$ cat src/rtl/serial_add_ctrl.sv
// serial_add_ctrl: bit-serial adder controller built around one fullAdd cell.
// Operands are latched on an accepted start, then added one bit per clock,
// LSB first. The carry is kept in a register between bits. The registered
// sum/cout are presented with a one-cycle done pulse.
// Optional feature macro: SERIAL_ADD_OVF_EN adds a registered signed-overflow
// output `ovf`.

// Single-bit full adder cell that the controller steps across the operand.
module fullAdd (
  input  logic x,
  input  logic y,
  input  logic z,
  output logic fsum,
  output logic c
);

  // Sum and carry of three one-bit inputs.
  always_comb begin
    fsum = x ^ y ^ z;
    c    = (x & y) | (x & z) | (y & z);
  end

endmodule

module serial_add_ctrl #(
  parameter int unsigned WIDTH = 8
) (
  input  logic             clk,
  input  logic             rst,
  input  logic             start,
  input  logic [WIDTH-1:0] a,
  input  logic [WIDTH-1:0] b,
  input  logic             cin,
  output logic             busy,
  output logic             done,
  output logic [WIDTH-1:0] sum,
  output logic             cout
`ifdef SERIAL_ADD_OVF_EN
  ,
  output logic             ovf
`endif
);

  localparam int unsigned CW = $clog2(WIDTH + 1);
  localparam logic [CW-1:0] LAST_BIT = CW'(WIDTH - 1);

  localparam logic [1:0] ST_IDLE = 2'd0;
  localparam logic [1:0] ST_RUN  = 2'd1;
  localparam logic [1:0] ST_DONE = 2'd2;

  logic [1:0]       state;
  logic [WIDTH-1:0] a_sr;
  logic [WIDTH-1:0] b_sr;
  logic [WIDTH-1:0] res_sr;
  logic [WIDTH-1:0] res_next;
  logic             carry;
  logic [CW-1:0]    cnt;
  logic             fa_sum;
  logic             fa_c;

  fullAdd u_fa (
    .x    (a_sr[0]),
    .y    (b_sr[0]),
    .z    (carry),
    .fsum (fa_sum),
    .c    (fa_c)
  );

  // Result shift register after inserting the current bit at the MSB end.
  // A one-bit adder has nothing to shift, so it is special-cased.
  generate
    if (WIDTH == 1) begin : g_res_w1
      always_comb res_next = fa_sum;
    end else begin : g_res_wn
      always_comb res_next = {fa_sum, res_sr[WIDTH-1:1]};
    end
  endgenerate

  // Status outputs decode directly from the registered state.
  always_comb begin
    busy = (state == ST_RUN);
    done = (state == ST_DONE);
  end

  // Sequencer: accept operands, step one bit per clock, capture the result.
  always_ff @(posedge clk) begin
    if (rst) begin
      state  <= ST_IDLE;
      a_sr   <= '0;
      b_sr   <= '0;
      res_sr <= '0;
      carry  <= 1'b0;
      cnt    <= '0;
      sum    <= '0;
      cout   <= 1'b0;
`ifdef SERIAL_ADD_OVF_EN
      ovf    <= 1'b0;
`endif
    end else begin
      case (state)
        ST_IDLE, ST_DONE: begin
          if (start) begin
            a_sr  <= a;
            b_sr  <= b;
            carry <= cin;
            cnt   <= '0;
            state <= ST_RUN;
          end else begin
            state <= ST_IDLE;
          end
        end
        ST_RUN: begin
          a_sr   <= a_sr >> 1;
          b_sr   <= b_sr >> 1;
          res_sr <= res_next;
          carry  <= fa_c;
          cnt    <= cnt + CW'(1);
          if (cnt == LAST_BIT) begin
            sum   <= res_next;
            cout  <= fa_c;
`ifdef SERIAL_ADD_OVF_EN
            // carry still holds the carry into the MSB on this edge
            ovf   <= carry ^ fa_c;
`endif
            state <= ST_DONE;
          end
        end
        default: state <= ST_IDLE;
      endcase
    end
  end

endmodule
$ cat config.mk
export PLATFORM = asap7
export DESIGN_NAME = serial_add_ctrl
export DESIGN_NICKNAME = d
export VERILOG_FILES = /design/src/rtl/serial_add_ctrl.sv
export SDC_FILE = /design/constraint.sdc
export NUM_CORES = 1
export LEC_CHECK = 0
export BUFFER_PORTS_ARGS = -buffer_cell BUFx2_ASAP7_75t_R
export CAP_MARGIN = 25
export CORE_MARGIN = 1.2
export CORE_UTILIZATION = 30
export CORNER = WC
export CTS_CLUSTER_DIAMETER = 5
export DETAILED_ROUTE_END_ITERATION = 10
export GPL_ROUTABILITY_DRIVEN = 1
export PLACE_DENSITY = 0.56
export SYNTH_ARGS = -nofsm -noshare
export SYNTH_HDL_FRONTEND = slang
export SYNTH_SLANG_ARGS = --single-unit
$ cat constraint.sdc
# times in ps, capacitances in fF
create_clock -name clk -period 640 [get_ports clk]
set_clock_uncertainty 15 [all_clocks]
set_input_delay 32 -clock clk [delete_from_list [all_inputs] [get_ports clk]]
set_output_delay 32 -clock clk [all_outputs]
set_load 5 [all_outputs]
==> flow_metrics.tcl, run 1 <==
set metrics [dict create \
    min_path_type "primary input to flip-flop" \
    end_kind "output port" \
    synth_warnings 1 \
    cts_tree "built" \
    maxCapViolCount 0 \
    layout-drive-gt1-share_pct 42.5 \
    critical_path_required_ps 593 \
    synth.largest_area_cell "DFFHQNx1" \
    timing.critical_path.from "state[1]" \
    yosysSeqAreaShare_pct 41.3 \
    dpl.hpwl_um 302 \
    dp.cells 288 \
    ys_types 24 \
    cp_slowest_cell "DFFHQNx1" \
    fin_util_pct 35.2 \
    cts_inserted_buffers 5 \
    core_area_sq_um 87.2 \
    routed_wl_um 461 \
    postCtsResizedCells 0 \
    grt_pass1_wl_um 757 \
    ant_nets 0 \
    detail_route.first_pass.iterations 4 \
    start_util_pct 31.6 \
    top_layer_used "M5" \
    reg2reg_depth 4 \
    crit_path_end "busy" \
    cts_buffer_depth 2 \
    dr_wl_m3_um 196 \
    drt-wirelength-per-cell_um 1.46 \
    grt_usage_pct 3.95 \
    die_h_um 12.0 \
    synth-adder-area-share_pct 0.741 \
    worstReg2RegEnd "cout" \
    power.density_mw_per_mm2 3610 \
    yosys.area_share.simple_pct 13.5 \
    synth_comb_area_leader "compound AO/OA/AOI/OAI gates" \
    drc 0 \
    clock-sinks 39 \
    synth_xor_area_share_pct 0 \
    netlist.area_leader.share_pct 41.3 \
    num_rows 34 \
    synth_compound_area_share_pct 25.6 \
    grt_max_degree 36 \
    clk_latency_ps 82 \
    portBuffers 30 \
    crit_chain "BUFx2 > NAND2x1 > INVx1 > BUFx2" \
    cts_max_level 2 \
    crit_cells 4 \
    irDropWorstVdd_uv 717 \
    r2r_start "state[1]" \
    arrival_ps 477 \
    fin_area_sq_um 30.7 \
    cts_root_buf "BUFx2" \
    dpl-instance-area_sq_um 28.7 \
    critPathKind "flip-flop to output port" \
    fin_crit_sh_pct 81.9 \
    synth_top_cells_by_area "DFFHQNx1 41%, OA211x2 7.6%, OA21x2 6.7%, BUFx6f 6.3%, NOR2x1 6.3%" \
    finalSetupViolations 0 \
    post-cts-setup-buffers 0 \
    synthCells 220 \
    io-pin-count 31 \
    area_growth_pct 11.6 \
    grt_pass1_vias 1744 \
    fin_cells 315 \
    n_antenna_cell 0 \
    fin_nets 267 \
    crit_fanout 14 \
    rsz0062_at_grt "no" \
    tns_ps 0 \
    max-slew-margin-rel_pct 20.4 \
    wl_m4_um 35 \
    p_leak_nw 371 \
    vias 1811 \
    dieArea_sq_um 144 \
    synth-seq-cells 39 \
    netlist_area_sq_um 27.6 \
    grt-ovfl-total 0 \
    clkTransAtPathRegs_ps 56 \
    finalHoldViolCount 0 \
    synthesis.nets 241 \
    routed_via_density 5.75 \
    status "complete, no violations" \
    path_delay_family "buffers and inverters" \
    wl_m2_um 213 \
    fmax_ghz 1.91 \
    die_x_um 12.0 \
    drv_slew 0 \
    path_buf_inv 3 \
    period_needed_ps 524 \
    syn_avg_cell_area_sq_um 0.125 \
    cpMostUsedCell "BUFx2" \
    finalWeightedCongestion 0.496 \
    worst_setup_path_start_kind "flip-flop" \
    rrSetupSlack_ps 159 \
    worst_slew_pin_slew_ps 255 \
    cpPeakStageDelay_ps 142 \
    dr.first_iter.drc_count 57 \
]
-- how the worst min path moves through the flow --
stage / to / slack [ps] / start / depth (start not counted)
after global routing: cnt[3] / 5 / rst / 4
after global placement: cnt[3] / 55 / rst / 2
after floorplan: cnt[3] / 8 / rst / 1
final: cnt[3] / 7 / rst / 4
after detailed placement: cnt[3] / 57 / rst / 2
after CTS: cnt[3] / 8 / rst / 4
-- area by class of cell --
type                       instances  area, sq um
fill                             434         56.5
sequential                        39         11.4
multi-input combinational        107         11.0
timing repair buffer              52         3.86
tap                               68         1.98
inverter                          41         1.88
clock buffer                       8        0.671
-- sequential cells by signal, summed over array words and instances, names as in the netlist --
register and cells:
res_sr 7, a_sr 8, b_sr 8, sum 8
cout 1, carry 1, cnt 4, state 2
-- metrics by stage --
stage	total power [mW]	setup slack, ps	hold WS [ps]
after global placement	0.0817	173	55.4
after CTS	0.111	117	7.69
after floorplan	0.0799	238	8.32
after global routing	0.114	96.1	5.33
final	0.111	116	6.91
after detailed placement	0.0818	170	57.0
-- report_power, final --
| group | total, mW | internal [mW] | switching (mW) |
|---|---|---|---|
| clock network | 0.0303 | 0.0118 | 0.0185 |
| logic | 0.0184 | 0.00939 | 0.00880 |
| registers | 0.0624 | 0.0603 | 0.00196 |
-- worst reg2reg max path, stage by stage, from the launching register on --
cell and delay [ps]:
DFFHQNx1 147, INVx1 46, OR5x1 163, NAND2x1 44, OA211x2 46
-- synthesized netlist by cell type (all sizes together) --
cell    number
AND2         2
NOR3         1
OAI21        4
AO32        15
OR4          1
OA21        18
OA211       18
AOI21        1
AO21         9
DFFHQN      39
AND3         2
OR2          1
NAND2       12
NOR2        20
OR5          1
INV         41
BUF         33
FA           1
OR3          1
-- cell families after synthesis --
| logic type | after synthesis |
|---|---|
| AND/OR/NAND/NOR | 41 |
| AO/OA/AOI/OAI | 65 |
| adder cells (fa/ha/maj) | 1 |
| flip-flops | 39 |
| buffers and inverters | 74 |
-- metal layers --
layer | track usage (%) | vias up
M1 | - | 757
M2 | 9.05 | 965
M3 | 7.08 | 72
M4 | 1.76 | 17
M5 | 1.48 | 0
M6 | 0 | 0
M7 | 0 | -
-- repair_timing --
action / 4_1_cts / 5_1_grt
hold endpoints to repair: 19 / 0
hold buffers: 19 / 0
setup endpoints to repair: 0 / 0
-- cells in the final DEF, fill, tap and decap left out --
| cell type | count |
|---|---|
| AND2x2 | 2 |
| AND3x1 | 2 |
| AO21x1 | 9 |
| AO32x1 | 15 |
| AOI21x1 | 1 |
| BUFx2 | 57 |
| BUFx4f | 2 |
| BUFx6f | 1 |
| DFFHQNx1 | 39 |
| FAx1 | 1 |
| INVx1 | 36 |
| INVx2 | 4 |
| INVx3 | 1 |
| NAND2x1 | 12 |
| NOR2x1 | 20 |
| NOR3x1 | 1 |
| OA211x2 | 18 |
| OA21x2 | 18 |
| OAI21x1 | 4 |
| OR2x2 | 1 |
| OR3x1 | 1 |
| OR4x2 | 1 |
| OR5x1 | 1 |
Power figures use the tool's default switching activity.
==> inputs of run 2 (changes only) <==
==> constraint.sdc (replaced) <==
# times in ps, capacitances in fF
create_clock -name clk -period 530 [get_ports clk]
set_clock_uncertainty 15 [all_clocks]
set_input_delay 26.5 -clock clk [delete_from_list [all_inputs] [get_ports clk]]
set_output_delay 26.5 -clock clk [all_outputs]
set_load 5 [all_outputs]
==> run 2 against run 1 <==
  * Core utilization increased by 0.13 points
  * Sequential share of layout area down 0.14 points
  * Wire length stayed put
  * Count of clock-buffer cells in the layout unchanged
  * Die area unchanged
  * Combinational power rose by 20%
  * Cell area grew 0.38%
  * Register-to-register slack lost 76 ps
  * Final cell count grew 0.63%
  * Sequential power grew 21%
==> flow_metrics.tcl, run 2 (synthesized netlist as in run 1, its figures left out) <==
set metrics [dict create \
    status "complete, no violations" \
    vias 1772 \
    setup_ws_ps 71.9 \
    finalWeightedCongestion 0.499 \
    layout-drive-gt1-share_pct 43.0 \
    dr.first_iter.drc_count 43 \
    die_h_um 12.0 \
    routed_wl_um 461 \
    fmax_ghz 2.18 \
    mostFrequentLayoutCells "61 x BUFx2, 39 x DFFHQNx1, 36 x INVx1" \
    finalHoldViolCount 0 \
    reg2reg_depth 5 \
    clkTransAtPathRegs_ps 55 \
    worstHoldStart "b[7]" \
    cts_max_level 2 \
    fin_hold_ws_ps 6.79 \
    worstReg2RegEnd "sum[1]" \
    top_layer_used "M5" \
    hold_end "b_sr[7]" \
    grt_pass1_vias 1781 \
    p_leak_nw 373 \
    dpl.hpwl_um 302 \
    critPathKind "flip-flop to output port" \
    max-slew-margin-rel_pct 51.1 \
    cts_root_buf "BUFx2" \
    grt_max_degree 36 \
    detail_route.first_pass.iterations 3 \
    area_growth_pct 12.0 \
    fin_crit_sh_pct 86.4 \
    min_path_type "primary input to flip-flop" \
    wl_m2_um 202 \
    num_rows 34 \
    worst_slew_pin_slew_ps 157 \
    crit_fanout 12 \
    maxCapViolCount 0 \
    p_total_uw 135 \
    r2r_start "cnt[0]" \
    top_regs "a_sr x8, b_sr x8, sum x8" \
    io-pin-count 31 \
    portBuffers 30 \
    finalSetupViolations 0 \
    preCtsSetupSlack_ps 94.2 \
    die_x_um 12.0 \
    dieArea_sq_um 144 \
    drc 0 \
    dr_wl_m3_um 212 \
    cts_inserted_buffers 5 \
    core_area_sq_um 87.2 \
    arrival_ps 417 \
    power.density_mw_per_mm2 4380 \
    wl_m4_um 34 \
    n_antenna_cell 0 \
    critical_path_required_ps 489 \
    cts_tree "built" \
    grt-ovfl-total 0 \
    rsz0062_at_grt "no" \
    drt-wirelength-per-cell_um 1.45 \
    fillers 432 \
    clk_latency_ps 77 \
    hold_depth 5 \
    cts_buffer_depth 2 \
    rrSetupSlack_ps 83 \
    grt_usage_pct 4.01 \
    clock-sinks 39 \
    ant_nets 0 \
    tns_ps 0 \
    end_kind "output port" \
    start_util_pct 31.6 \
    worst_setup_path_start_kind "flip-flop" \
    drv_slew 0 \
    period_needed_ps 458 \
    mostFrequentLayoutCell "BUFx2" \
    grt_pass1_wl_um 772 \
    routed_via_density 5.59 \
    fin_nets 269 \
    irDropWorstVdd_uv 1170 \
]
[run 2: cell count changes in the layout (fill, tap and decap cells not counted)]
cell	previous run	this run
BUFx4f	2	0
BUFx6f	1	0
BUFx10	0	1
BUFx2	57	61
[run 2: power by group]
part | switching, mW | total (mW) | internal (mW)
combinational | 0.0106 | 0.0220 | 0.0112
clock | 0.0213 | 0.0379 | 0.0166
sequential | 0.00235 | 0.0753 | 0.0728
[run 2: worst max path at each step]
stage	start	to	cells past startpoint
6_report	state[0]	busy	4
2_1_floorplan	cnt[1]	sum[1]	6
5_1_grt	state[0]	busy	4
4_1_cts	state[0]	busy	4
3_5_place_dp	cnt[0]	sum[1]	5
3_3_place_gp	cnt[0]	sum[5]	5
[run 2: layout make-up]
class / count / area (sq um) / area share, %
clock buffer: 8 / 0.714 / 2.31
inverter: 41 / 1.88 / 6.09
multi-input combinational: 107 / 11.0 / 35.6
sequential: 39 / 11.4 / 36.8
tap: 68 / 1.98 / 6.42
timing repair buffer: 54 / 3.94 / 12.8
[run 2: repair_timing]
| action | in CTS | in global routing |
|---|---|---|
| hold buffers | 19 | 0 |
| setup buffers | 0 | 0 |
| resized for setup | 0 | 0 |
| hold endpoints to repair | 19 | 0 |
| endpoints found under the setup margin | 0 | 0 |
[run 2: metrics by stage]
step / instances / instance area (sq um) / utilization (%)
after floorplan: 220 / 27.6 / -
after global placement: 290 / 28.8 / 33.0
after detailed placement: 290 / 28.8 / 33.0
after CTS: 317 / 30.9 / 35.4
after global routing: 317 / 30.9 / 35.4
final: 317 / 30.9 / 35.4
[run 2: critical path, cell delays in order (launching register included)]
cell	delay (ps)
DFFHQNx1	104
INVx1	57
NAND2x1	97
INVx1	30
BUFx2	49
[run 2: per-layer routing]
layer | vias to the layer above | global-route usage (%)
M1 | 761 | -
M2 | 935 | 9.10
M3 | 61 | 7.56
M4 | 15 | 1.78
M5 | 0 | 1.06
M6 | 0 | 0
M7 | - | 0
==> inputs of run 3 (changes only) <==
--- a/config.mk
+++ b/config.mk
@@ -10,6 +10,7 @@
 export CORE_MARGIN = 1.2
 export CORE_UTILIZATION = 30
 export CORNER = WC
+export CTS_BUF_LIST = BUFx4_ASAP7_75t_R BUFx8_ASAP7_75t_R
 export CTS_CLUSTER_DIAMETER = 5
 export DETAILED_ROUTE_END_ITERATION = 10
 export GPL_ROUTABILITY_DRIVEN = 1
==> run 3 against run 2 <==
  * Die area did not move
  * Critical path type unchanged
  * Wire length increased by 1.7%
  * Via count increased by 1.3%
  * Worst setup slack better by 3.0 ps
  * Cell area increased by 0.19%
  * Sequential share of layout area is 0.069 points lower
  * Total power is 2.1% higher
  * Count of clock-buffer cells in the layout is 1 lower
  * Global-route usage barely moved
==> flow_metrics.tcl, run 3 (synthesized netlist as in run 1, its figures left out) <==
set metrics [dict create \
    status "complete, no violations" \
    path_buf_inv 3 \
    dpl-instance-area_sq_um 28.8 \
    ant_nets 0 \
    drc 0 \
    p_leak_nw 374 \
    post-cts-setup-buffers 0 \
    grt-ovfl-total 0 \
    end_kind "output port" \
    irDropWorstVdd_uv 1160 \
    crit_fanout 12 \
    mostFrequentLayoutCells "54 x BUFx2, 39 x DFFHQNx1, 36 x INVx1" \
    dr_wl_m3_um 214 \
    cts_inserted_buffers 5 \
    cpMostUsedCell "INVx1" \
    top_layer_used "M5" \
    routed_via_density 5.66 \
    critPathKind "flip-flop to output port" \
    core_area_sq_um 87.2 \
    fmax_ghz 2.20 \
    period_needed_ps 455 \
    cts_buffer_depth 2 \
    min_path_type "primary input to flip-flop" \
    cp_slowest_cell "DFFHQNx1" \
    grt_pass1_vias 1783 \
    worst_slew_pin_slew_ps 155 \
    dpl.hpwl_um 302 \
    routed_wl_um 469 \
    mostFrequentLayoutCell "BUFx2" \
    multiInputGateArea_sq_um 11.0 \
    seq_area_sq_um 11.4 \
    area_growth_pct 12.2 \
    die_h_um 12.0 \
    wl_m4_um 37 \
    power.density_mw_per_mm2 4460 \
    cts_tree "built" \
    rsz0062_at_grt "no" \
    cts_max_level 2 \
    n_antenna_cell 0 \
    grt_pass1_wl_um 773 \
    portBuffers 30 \
    fin_util_pct 35.4 \
    vias 1795 \
    tns_ps 0 \
    grt_usage_pct 4.03 \
    finalHoldViolCount 0 \
    top_regs "a_sr x8, b_sr x8, sum x8" \
    clock-sinks 39 \
    grt_max_degree 36 \
    cpPeakStageDelay_ps 98 \
    dr.first_iter.drc_count 35 \
    path_delay_family "buffers and inverters" \
    die_x_um 12.0 \
    maxCapViolCount 0 \
    detail_route.first_pass.iterations 3 \
    p_total_uw 138 \
    finalWeightedCongestion 0.499 \
    fin_crit_sh_pct 85.9 \
    crit_chain "INVx1 > NAND2x1 > INVx1 > BUFx2" \
    cts_root_buf "BUFx4" \
    setup_ws_ps 75.0 \
    arrival_ps 414 \
    worst_setup_path_start_kind "flip-flop" \
    fin_area_sq_um 30.9 \
    dieArea_sq_um 144 \
    clk_latency_ps 79 \
    preCtsSetupSlack_ps 94.2 \
    layout-drive-gt1-share_pct 43.0 \
    wl_m2_um 204 \
    drv_slew 0 \
    num_rows 34 \
    fillers 438 \
    fin_nets 269 \
    drt-wirelength-per-cell_um 1.48 \
    max-slew-margin-rel_pct 51.7 \
    io-pin-count 31 \
    finalSetupViolations 0 \
    start_util_pct 31.6 \
    clkTransAtPathRegs_ps 35 \
    critical_path_required_ps 489 \
]
[run 3: cell count changes in the layout (fill, tap and decap cells not counted), sizes merged]
cell  previous run  this run
BUF             62        61
INV             41        42
[run 3: worst paths after layout]
kind	from	end	slack, ps	cells after the start
setup / recovery	state[0]	busy	75	4
hold / removal	b[7]	b_sr[7]	11	5
setup reg to reg	cnt[0]	sum[1]	91	5
hold reg to reg	cnt[3]	cnt[3]	83	2
[run 3: final cells by class]
type	instances	share of cell area, %
inverter	41	6.08
multi-input combinational	107	35.5
sequential	39	36.8
clock buffer	7	2.31
clock inverter	1	0.189
tap	68	6.41
timing repair buffer	54	12.7
[run 3: what timing repair did]
item	CTS	global route
gates resized for setup	0	0
hold buffers	19	0
setup endpoints to repair	0	0
endpoints found under the hold margin	19	0
[run 3: through the flow]
step                      std cells  hold slack, ps
after floorplan                 220            2.82
after global placement          290            50.9
after detailed placement        290            50.7
after CTS                       317            9.69
after global routing            317            11.3
final                           317            10.6
[run 3: power breakdown]
group          leakage [nW]  total (mW)  internal, mW  switching (mW)
clock                  12.3      0.0404        0.0189          0.0214
combinational           258      0.0221        0.0112          0.0106
sequential              103      0.0756        0.0731         0.00236
[run 3: worst register-to-register path: stages (launching register included)]
cell and delay (ps):
DFFHQNx1 121, OR2x2 59, OR5x1 72, BUFx2 73, NAND2x1 36, OA211x2 43
[run 3: metal layers]
layer,up-vias,track usage (%)
M1,761,-
M2,943,9.10
M3,74,7.58
M4,17,1.76
M5,0,1.23
M6,0,0
M7,-,0
